### config.mk
export PLATFORM = asap7
export DESIGN_NAME = hc00_test_sequencer
export DESIGN_NICKNAME = d
export VERILOG_FILES = /design/src/rtl/hc00_test_sequencer.sv
export SDC_FILE = /design/constraint.sdc
export NUM_CORES = 1
export LEC_CHECK = 0
export BUFFER_PORTS_ARGS = -buffer_cell BUFx2_ASAP7_75t_R
export CORE_AREA = 1.5 1.5 7.9 7.5
export CORNER = TC
export CTS_CLUSTER_SIZE = 30
export DETAILED_ROUTE_END_ITERATION = 16
export DIE_AREA = 0 0 9.4 9
export PLACE_DENSITY_LB_ADDON = 0.2
export REMOVE_ABC_BUFFERS = 1
export SETUP_SLACK_MARGIN = 2.0
export SLEW_MARGIN = 0
export SYNTH_ARGS = -nofsm -noshare
export SYNTH_HDL_FRONTEND = slang
export SYNTH_SLANG_ARGS = --single-unit
### constraint.sdc
# times in ps, capacitances in fF
create_clock -name clk -period 767 [get_ports clk]
set_input_delay 76.7 -clock clk [delete_from_list [all_inputs] [get_ports clk]]
set_output_delay 76.7 -clock clk [all_outputs]
set_load 0.5 [all_outputs]
### src/rtl/hc00_test_sequencer.sv
// hc00_test_sequencer
// Self-test controller for a quad 2-input NAND (hc00). Walks the four input
// combinations (a,b) = 00, 01, 10, 11 across all gates in parallel, holds
// each vector for SETTLE cycles, then samples gate_y for one CHECK cycle and
// accumulates a mismatch count and a per-gate fail mask. A run ends with a
// one-cycle done pulse and a pass flag; abort returns to IDLE without done.
module hc00_test_sequencer #(
    parameter int SETTLE = 3,
    parameter int NGATE  = 4
) (
    input  logic             clk,
    input  logic             rst_n,
    input  logic             start,
    input  logic             abort,
    output logic [NGATE-1:0] gate_a,
    output logic [NGATE-1:0] gate_b,
    input  logic [NGATE-1:0] gate_y,
    output logic             busy,
    output logic             done,
    output logic             pass,
    output logic [4:0]       err_cnt,
    output logic [NGATE-1:0] fail_mask,
    output logic [1:0]       vec_idx
);

    typedef enum logic [1:0] {
        S_IDLE  = 2'd0,
        S_APPLY = 2'd1,
        S_CHECK = 2'd2,
        S_DONE  = 2'd3
    } state_t;

    // Last value of the settle counter before moving to CHECK.
    localparam logic [3:0] SETTLE_LAST = 4'(SETTLE - 1);

    state_t           r_state;
    logic [3:0]       r_settle;
    logic [NGATE-1:0] r_gate_a;
    logic [NGATE-1:0] r_gate_b;
    logic             r_busy;
    logic             r_done;
    logic             r_pass;
    logic [4:0]       r_err_cnt;
    logic [NGATE-1:0] r_fail_mask;
    logic [1:0]       r_vec_idx;

    logic [NGATE-1:0] w_expected;
    logic [NGATE-1:0] w_mism;
    logic [4:0]       w_err_next;
    logic [1:0]       w_vec_next;

    // Number of set bits in a mismatch vector; at most NGATE per vector.
    function automatic logic [4:0] popcount(input logic [NGATE-1:0] v);
        logic [4:0] c;
        c = '0;
        for (int i = 0; i < NGATE; i++) begin
            c = c + {4'd0, v[i]};
        end
        return c;
    endfunction

    // Expected NAND response for the vector on the pins and the resulting
    // mismatch/count update used by CHECK.
    always_comb begin
        w_expected = {NGATE{~(r_vec_idx[1] & r_vec_idx[0])}};
        w_mism     = gate_y ^ w_expected;
        w_err_next = r_err_cnt + popcount(w_mism);
        w_vec_next = r_vec_idx + 2'd1;
    end

    // Sequencer FSM; every output is registered here.
    always_ff @(posedge clk or negedge rst_n) begin
        if (!rst_n) begin
            r_state     <= S_IDLE;
            r_settle    <= '0;
            r_gate_a    <= '0;
            r_gate_b    <= '0;
            r_busy      <= 1'b0;
            r_done      <= 1'b0;
            r_pass      <= 1'b0;
            r_err_cnt   <= '0;
            r_fail_mask <= '0;
            r_vec_idx   <= '0;
        end else begin
            case (r_state)
                S_IDLE: begin
                    r_done   <= 1'b0;
                    r_busy   <= 1'b0;
                    r_gate_a <= '0;
                    r_gate_b <= '0;
                    if (start) begin
                        // Vector 0 is (0,0), so the pins stay low on entry.
                        r_err_cnt   <= '0;
                        r_fail_mask <= '0;
                        r_pass      <= 1'b0;
                        r_vec_idx   <= '0;
                        r_settle    <= '0;
                        r_busy      <= 1'b1;
                        r_state     <= S_APPLY;
                    end
                end

                S_APPLY: begin
                    if (abort) begin
                        r_state   <= S_IDLE;
                        r_busy    <= 1'b0;
                        r_gate_a  <= '0;
                        r_gate_b  <= '0;
                        r_vec_idx <= '0;
                        r_settle  <= '0;
                        r_pass    <= 1'b0;
                    end else if (r_settle == SETTLE_LAST) begin
                        r_settle <= '0;
                        r_state  <= S_CHECK;
                    end else begin
                        r_settle <= r_settle + 4'd1;
                    end
                end

                S_CHECK: begin
                    if (abort) begin
                        // Abort beats the final check: no done, no pass,
                        // and this cycle's sample is discarded.
                        r_state   <= S_IDLE;
                        r_busy    <= 1'b0;
                        r_gate_a  <= '0;
                        r_gate_b  <= '0;
                        r_vec_idx <= '0;
                        r_settle  <= '0;
                        r_pass    <= 1'b0;
                    end else begin
                        r_err_cnt   <= w_err_next;
                        r_fail_mask <= r_fail_mask | w_mism;
                        if (r_vec_idx == 2'd3) begin
                            r_state   <= S_DONE;
                            r_busy    <= 1'b0;
                            r_done    <= 1'b1;
                            r_gate_a  <= '0;
                            r_gate_b  <= '0;
                            r_vec_idx <= '0;
                            // Uses the count including this last vector.
                            r_pass    <= (w_err_next == 5'd0);
                        end else begin
                            r_vec_idx <= w_vec_next;
                            r_gate_a  <= {NGATE{w_vec_next[1]}};
                            r_gate_b  <= {NGATE{w_vec_next[0]}};
                            r_state   <= S_APPLY;
                        end
                    end
                end

                S_DONE: begin
                    // start is deliberately not sampled here.
                    r_done  <= 1'b0;
                    r_state <= S_IDLE;
                end

                default: begin
                    r_state <= S_IDLE;
                end
            endcase
        end
    end

    assign gate_a    = r_gate_a;
    assign gate_b    = r_gate_b;
    assign busy      = r_busy;
    assign done      = r_done;
    assign pass      = r_pass;
    assign err_cnt   = r_err_cnt;
    assign fail_mask = r_fail_mask;
    assign vec_idx   = r_vec_idx;

endmodule

# Word level (Yosys, flattened, before mapping)
# Index checks and enable logic that the tools add are counted.
[classes]
n_addsub = 6
eq_ne = 12
mux = 39
bitwise_logic = 4
n_reduce_logical = 14
[op_table]
columns = ["cell", "count"]
rows = [
  ["$mux W4", 9],
  ["$pmux W4 S3", 3],
  ["$mux W2", 9],
  ["$reduce_and A3 Y1", 5],
  ["$mux W5", 2],
  ["$ne A2 B2 Y1 const B", 5],
  ["$pmux W5 S2", 1],
  ["$mux W1", 9],
  ["$pmux W2 S4", 1],
  ["$pmux W4 S2", 1],
  ["$eq A2 B2 Y1 const B", 3],
  ["$ne A3 B3 Y1 const B", 2],
  ["$pmux W1 S3", 2],
  ["$pmux W2 S3", 1],
  ["$add A5 B4 Y5", 1],
  ["$logic_not A5 Y1", 1],
  ["$add A3 B1 Y4", 1],
  ["$add A4 B1 Y4 const B", 1],
  ["$eq A4 B2 Y1 const B", 1],
  ["$or A4 B4 Y4", 1],
  ["$reduce_and A2 Y1", 2],
  ["$reduce_and A4 Y1", 1],
  ["$reduce_bool A2 Y1", 2],
  ["$xor A4 B4 Y4", 1],
  ["10 further kinds", 10],
]
[word_totals]
reg_bits = 28
in_bits = 8
out_inout_bits = 22
word_cells = 85

# Depth between registers and ports, before layout
# Gate-level depths: netlist of the first run.
[depth]
word_depth = 11
mapped_depth = 10

# Worst setup path after synthesis of the first run
# No wires, ideal clock.
[synth_timing]
path_type = "reg-to-reg"
startpoint = "register r_vec_idx[1] (netlist: vec_idx[1])"
endpoint = "register r_pass (netlist: pass)"
setup_ps = 18.7
t_arrival_ps = 394.3
required_ps = 748.3
slack_ps = 354.0
stages_incl_launch_ff = 10
period_less_slack_ps = 413.0
cell_sequence = "DFFASRHQNx1 OR2x2 XNOR2x2 FAx1 FAx1 INVx1 FAx1 AND3x1 OA21x2 AO21x2"
[synth_between]
elab_chain_len = 11
elab_cells_between_ends = 14
cone_classes = "4 x add/sub; 2 x eq/ne; 3 x mux; 3 x bitwise; 2 x reduce/logical"
[synth_rtl]
columns = ["element", "line_no", "source"]
rows = [
  ["from (decl)", "45", "logic [1:0] r_vec_idx;"],
  ["from (signal assigned)", "144", "r_vec_idx <= w_vec_next;"],
  ["$and A1 B1 Y1", "65", "w_expected = {NGATE{~(r_vec_idx[1] & r_vec_idx[0])}};"],
  ["$not A1 Y1", "65", ""],
  ["$xor A4 B4 Y4", "66", "w_mism = gate_y ^ w_expected;"],
  ["$add A1 B1 Y2", "57", "c = c + {4'd0, v[i]};"],
  ["$add A2 B1 Y3", "57", ""],
  ["$add A3 B1 Y4", "57", ""],
  ["$add A5 B4 Y5", "67", "w_err_next = r_err_cnt + popcount(w_mism);"],
  ["$logic_not A5 Y1", "142", "r_pass <= (w_err_next == 5'd0);"],
  ["$mux W1", "134", "if (r_vec_idx == 2'd3) begin"],
  ["$mux W1", "121", "if (abort) begin"],
  ["$pmux W1 S3", "85", "case (r_state)"],
  ["to (signal assigned)", "142", ""],
  ["to (decl)", "42", "logic r_pass;"],
]
# Parallel ways exist; a longest one is shown, timed or not. The select of a mux whose other input is x is not followed.
# A chain may end at the register's enable or synchronous reset.

# Final worst setup path of the first run
# Ends and elaborated chain as after synthesis.

==> results of run 1 <==
## power groups by stage
| stage | clock, W | sequential [W] | combinational, W |
|---|---|---|---|
| finish | 0.0000137 | 0.0000406 | 0.0000498 |
| global route | 0.0000151 | 0.0000411 | 0.0000524 |
| CTS | 0.0000141 | 0.0000405 | 0.0000499 |
| detailed placement | 0 | 0.0000414 | 0.0000497 |
| global placement | 0 | 0.0000411 | 0.0000492 |
| floorplan | 0 | 0.0000401 | 0.0000395 |
## sequential cells by signal, indices dropped and copies added, names as in the netlist, 2 cells and up
| register | cells |
|---|---|
| r_settle | 4 |
| err_cnt | 5 |
| vec_idx | 2 |
| fail_mask | 4 |
| r_state | 2 |
## synth_stat cells, types with 2 or more instances
cell type / n / area share [%]
OAI22x1: 4 / 3.0
OAI21x1: 6 / 3.6
AO21x1: 11 / 4.9
XNOR2x2: 5 / 4.1
AND2x2: 4 / 1.8
NAND2x1: 3 / 1.3
AOI21x1: 3 / 1.8
AND4x1: 2 / 1.0
OA21x2: 8 / 4.2
AND3x1: 8 / 3.6
BUFx6f: 2 / 1.5
BUFx2: 6 / 2.2
OR2x2: 2 / 0.89
NOR2x1: 10 / 4.5
FAx1: 3 / 3.1
AO21x2: 2 / 1.0
OR3x1: 7 / 3.1
INVx1: 24 / 5.4
DFFASRHQNx1: 22 / 43
## cell families (layout without fill, tap and decap cells)
group,Yosys count,after routing
simple gates,39,39
fa+ha+maj,3,3
flops,22,22
buf+inv,33,57
compound gates,37,37
xor+xnor,7,7
other cells,1,22
## final timing paths
check,start,to,slack [ps]
worst max-delay path,vec_idx[1]$_DFFE_PN0P_,pass$_DFFE_PN0P_,329
worst min-delay path,rst_n,pass$_DFFE_PN0P_,35
worst max register to register,vec_idx[1]$_DFFE_PN0P_,pass$_DFFE_PN0P_,329
worst min register to register,gate_b[2]$_DFFE_PN0P_,gate_b[2]$_DFFE_PN0P_,56
max in group asynchronous,rst_n,r_settle[1]$_DFFE_PN0P_,706
min in group clk,gate_b[2]$_DFFE_PN0P_,gate_b[2]$_DFFE_PN0P_,56
## layer usage
layer  part of all wire [%]  wire length (µm)  vias to the layer above  GRT usage, %
M1                        -                 -                      518             -
M2                       39               149                      768          14.2
M3                       47               176                      100          11.2
M4                       10                39                       14          1.54
M5                      3.2                12                        0          1.75
M6                        0                 0                        0             0
M7                        0                 0                        -             0
## metrics by stage
step                util, %  hold slack (ps)  std cells  total power [W]  cell area (µm²)
detailed placement     63.9             57.8        226        0.0000911             23.1
global route           64.5             35.8        229         0.000109             23.3
global placement       63.9             56.9        226        0.0000903             23.1
floorplan                 -             54.8        155        0.0000796             19.7
finish                 64.5             34.8        229         0.000104             23.3
CTS                    64.5             36.2        229         0.000105             23.3
## area by class of cell
cell class	instances	area [µm²]	area share, %
multi-input cells	86	9.32	40.0
flip-flops and latches	22	8.34	35.8
repair buffers	29	2.11	9.07
well taps	42	1.22	5.26
inverters	25	1.12	4.82
tie cells	22	0.962	4.13
clock buffers	3	0.219	0.939
## worst max-delay path, delay by kind of cell, from the launching register on
| kind | cells | cell delay, ps |
|---|---|---|
| compound gates | 2 | 41 |
| xor+xnor | 1 | 42 |
| fa+ha+maj | 3 | 168 |
| buf+inv | 1 | 21 |
| flops | 1 | 80 |
| simple gates | 2 | 71 |
==> impl_metrics.tcl, run 1 <==
set metrics [dict create \
    startpoint_type "register" \
    die_w_um 9.40 \
    avgSynthCellArea_um2 0.138 \
    globalRouteOverflowTotal 0 \
    cts_tree "built" \
    cts_root_buf "BUFx2" \
    async_reset_ff_share_pct 100 \
    p_clk_share_pct 13.1 \
    ys_seq_area_share_pct 42.7 \
    ir_drop_v 0.00113 \
    pwr-share-comb_pct 47.9 \
    critPathKind "reg -> reg" \
    fin_worst_skew_ps 3.71 \
    synth_comb_area_leader "compound AO/OA/AOI/OAI gates" \
    routedWlPerCell_um 1.65 \
    via_per_inst 6.11 \
    wl_um 378 \
    maxSlewHeadroom_pct 70.4 \
    hold_viol 0 \
    synth-simple-area-share_pct 18.3 \
    post-route-period-util_pct 57.1 \
    final_nets 200 \
    grt_first_pass_wirelength_um 636 \
    syn_area_um2 19.6 \
    seq_power_share_pct 39.0 \
    cts_hold_buf 0 \
    crit_path_max_incr_delay_ps 80 \
    row_count 21 \
    fmax_mhz 2280 \
    fin_ws_ps 329 \
    clock_sinks 22 \
    cp_cell_sequence "OR2x2, XNOR2x2, FAx1, FAx1, INVx1, FAx1, AND3x1, OA21x2, AO21x2" \
    finalSetupViolations 0 \
    p_int_w 0.0000591 \
    drv_slew 0 \
    post-route-min-period_ps 438 \
    synth-compound-area-share_pct 20.4 \
    powerDensity_nw_per_um2 4460 \
    fp.dieH_um 9 \
    clock_path_buffers 2 \
    synthToLayoutAreaGrowth_pct 19.2 \
    switching_share_pct 43.2 \
    rr_worst_depth 9 \
    worst_pin_slew_ps 94.8 \
    worst-endpoint-required_ps 799 \
    grt_start_max_net_pins 23 \
    layout-drive-gt1-share_pct 31.6 \
    numCtsBuffers 3 \
    fill_cells 199 \
    outcome "complete, no violations" \
    cp-end-kind "register" \
    dp_hpwl_um 304 \
    post-route-drc-count 0 \
    grtUsageTotal_pct 5.86 \
    htreeDepth 1 \
    diodes 0 \
    clk_latency_ps 47 \
    synth_ff_type "DFFASRHQNx1" \
    worstPathArrival_ps 470 \
    dieArea_um2 84.6 \
    power_leakage_nw 16.8 \
    tns_ps 0 \
    path_clk_slew_ps 35 \
    io_buffers 29 \
    postCtsSetupRepairBufs 0 \
    rsz0062_at_grt "no" \
    drtPass1Iterations 2 \
    num_vias 1400 \
    final_cell_mix "BUFx2 (32), INVx1 (24), DFFASRHQNx1 (22), TIEHIx1 (22), AO21x1 (11)" \
    first_global_vias 1303 \
    antenna_left 0 \
    min_path_type "in -> async" \
    cts.repair.resized 0 \
    cap_violations 0 \
    yosys.cell_types.count 29 \
    crit_fanout 5 \
    syn-instance-count 142 \
    start_util_pct 54.1 \
    yosys_warnings 1 \
    ios 30 \
    cp_common_cell "FAx1" \
    cpMaxStageDelayCell "DFFASRHQNx1" \
    synthAdderAreaFrac_pct 3.13 \
    post-place-ws_ps 331 \
    gp_congestion 0.496 \
    drtIter0Drc 60 \
    synth_xor_area_share_pct 5.82 \
    core_um2 36.1 \
    ys_ff_latch 22 \
    mostFrequentLayoutCell "BUFx2" \
    p_sw_w 0.0000449 \
]
Power figures use the tool's default switching activity.
==> run 2: changes to the inputs <==
Settings changed: CORE_AREA 1.5 1.5 7.9 7.5 to 1.5 1.5 8.2 7.8, DIE_AREA 0 0 9.4 9 to 0 0 9.7 9.3.
Clock period 767 ps to 354 ps, I/O delays scaled along.
==> impl_metrics.tcl, run 2 (synthesis gave the netlist of run 1 again) <==
set metrics [dict create \
    worst_pin_slew_ps 96.7 \
    min_path_type "in -> async" \
    io_buffers 29 \
    start_util_pct 49.6 \
    dr_wl_m4_um 32 \
    outcome "finished, violations left" \
    wirelength_m2_um 145 \
    via_per_inst 5.84 \
    startpoint_type "register" \
    ios 30 \
    multi_input_area_um2 9.32 \
    hold_viol 0 \
    post-route-period-util_pct 109 \
    post-place-ws_ps -40.6 \
    rr_worst_depth 9 \
    fill_cells 229 \
    crit_fanout 4 \
    cpMaxStageDelayCell "DFFASRHQNx1" \
    grt_start_max_net_pins 23 \
    rsz0062_at_grt "yes" \
    r2r-start "vec_idx[0]$_DFFE_PN0P_" \
    clk_latency_ps 49 \
    cap_violations 0 \
    synthToLayoutAreaGrowth_pct 23.8 \
    crit_path_max_incr_delay_ps 69 \
    ir_drop_v 0.00273 \
    hold_ws_ps 4.89 \
    drv_slew 0 \
    drtPass1Iterations 2 \
    clock_sinks 22 \
    powerDensity_nw_per_um2 9740 \
    clock_path_buffers 2 \
    first_global_vias 1301 \
    globalRouteOverflowTotal 0 \
    worstReg2RegEnd "pass$_DFFE_PN0P_" \
    final_nets 209 \
    dieArea_um2 90.2 \
    diodes 0 \
    grt_first_pass_wirelength_um 611 \
    htreeDepth 1 \
    num_vias 1408 \
    critPathKind "reg -> reg" \
    fin_ws_ps -31.0 \
    cp_common_cell "FAx1" \
    fin_util_pct 61.3 \
    maxSlewHeadroom_pct 69.8 \
    cts_root_buf "BUFx2" \
    fin_worst_skew_ps 5.08 \
    routedWlPerCell_um 1.50 \
    post-route-min-period_ps 385 \
    p_total_w 0.000236 \
    finalSetupViolations 5 \
    path_clk_slew_ps 41 \
    core_um2 39.5 \
    gp_congestion 0.473 \
    largest_reg_flops 5 \
    wl_m3_um 168 \
    post-route-drc-count 0 \
    cp_cell_sequence "OR2x2, XNOR2x2, FAx1, FAx1, INVx1, FAx1, AND3x1, OA21x2, AO21x2" \
    worst-endpoint-required_ps 392 \
    cp-end-kind "register" \
    antenna_left 0 \
    fp.dieH_um 9.30 \
    final_cell_mix "BUFx2 (33), INVx1 (24), DFFASRHQNx1 (22), TIEHIx1 (22), AO21x1 (11)" \
    dp_hpwl_um 296 \
    wl_um 361 \
    mostFrequentLayoutCell "BUFx2" \
    worstPathArrival_ps 423 \
    ff2ff_setup_slack_ps -31 \
    top_layer "M5" \
    grtUsageTotal_pct 5.05 \
    cts_tree "built" \
    seq_area_um2 8.34 \
    fmax_mhz 2600 \
    die_w_um 9.70 \
    violations "setup timing" \
    layout-drive-gt1-share_pct 35.0 \
    row_count 22 \
    power_leakage_nw 18.3 \
    numCtsBuffers 3 \
    drtIter0Drc 72 \
]
==> run 2: cell count changes in the layout (fill, tap and decap cells not counted) <==
cell	before	now
BUFx3	0	8
BUFx2	32	33
INVx3	1	2
==> run 2: area by class of cell <==
class,instances,area share (%)
multi-input combinational,86,38.5
sequential,22,34.5
timing repair buffer,38,11.9
tap,44,5.30
inverter,25,4.64
tie,22,3.98
clock buffer,3,0.904
clock inverter,1,0.301
==> run 2: worst max-delay path, delay by kind of cell, from the launching register on <==
family | cells | cell delay (ps)
compound gates | 2 | 42
xor+xnor | 1 | 34
fa+ha+maj | 3 | 147
buf+inv | 1 | 19
flops | 1 | 69
simple gates | 2 | 62
==> run 2: report_power, final <==
| group | total [W] | internal [W] | switching, W |
|---|---|---|---|
| clock | 0.0000333 | 0.0000100 | 0.0000233 |
| combinational | 0.000121 | 0.0000581 | 0.0000633 |
| sequential | 0.0000811 | 0.0000677 | 0.0000134 |
==> run 2: worst max-delay path by stage <==
stage,slack (ps),from,depth (start not counted),endpoint
after floorplan,-59,vec_idx[1]$_DFFE_PN0P_,9,pass$_DFFE_PN0P_
after global placement,-34,vec_idx[1]$_DFFE_PN0P_,9,pass$_DFFE_PN0P_
after detailed placement,-41,vec_idx[0]$_DFFE_PN0P_,8,err_cnt[1]$_DFFE_PN0P_
after CTS,-33,vec_idx[0]$_DFFE_PN0P_,8,err_cnt[1]$_DFFE_PN0P_
after global routing,-43,vec_idx[0]$_DFFE_PN0P_,9,pass$_DFFE_PN0P_
final,-31,vec_idx[0]$_DFFE_PN0P_,9,pass$_DFFE_PN0P_
==> run 2: through the flow <==
step	instances	setup TNS (ps)	cell area, µm²
global route	241	-186	24.2
floorplan	155	-223	19.7
global placement	233	-135	23.6
finish	241	-114	24.2
detailed placement	233	-164	23.6
CTS	240	-149	24.1
==> run 2: routing by layer <==
layer  up-vias  track usage, %
M7           -               0
M4          17            1.57
M1         537               -
M5           0            2.03
M2         780            11.9
M6           0               0
M3          74            9.20
==> run 2: what timing repair did <==
item / CTS / global route
endpoints found under the setup margin: 5 / 5
pin swaps: 10 / 8
hold endpoints to repair: 22 / 0
hold buffers: 1 / 0
resized for setup: 0 / 0
setup buffers: 2 / 1
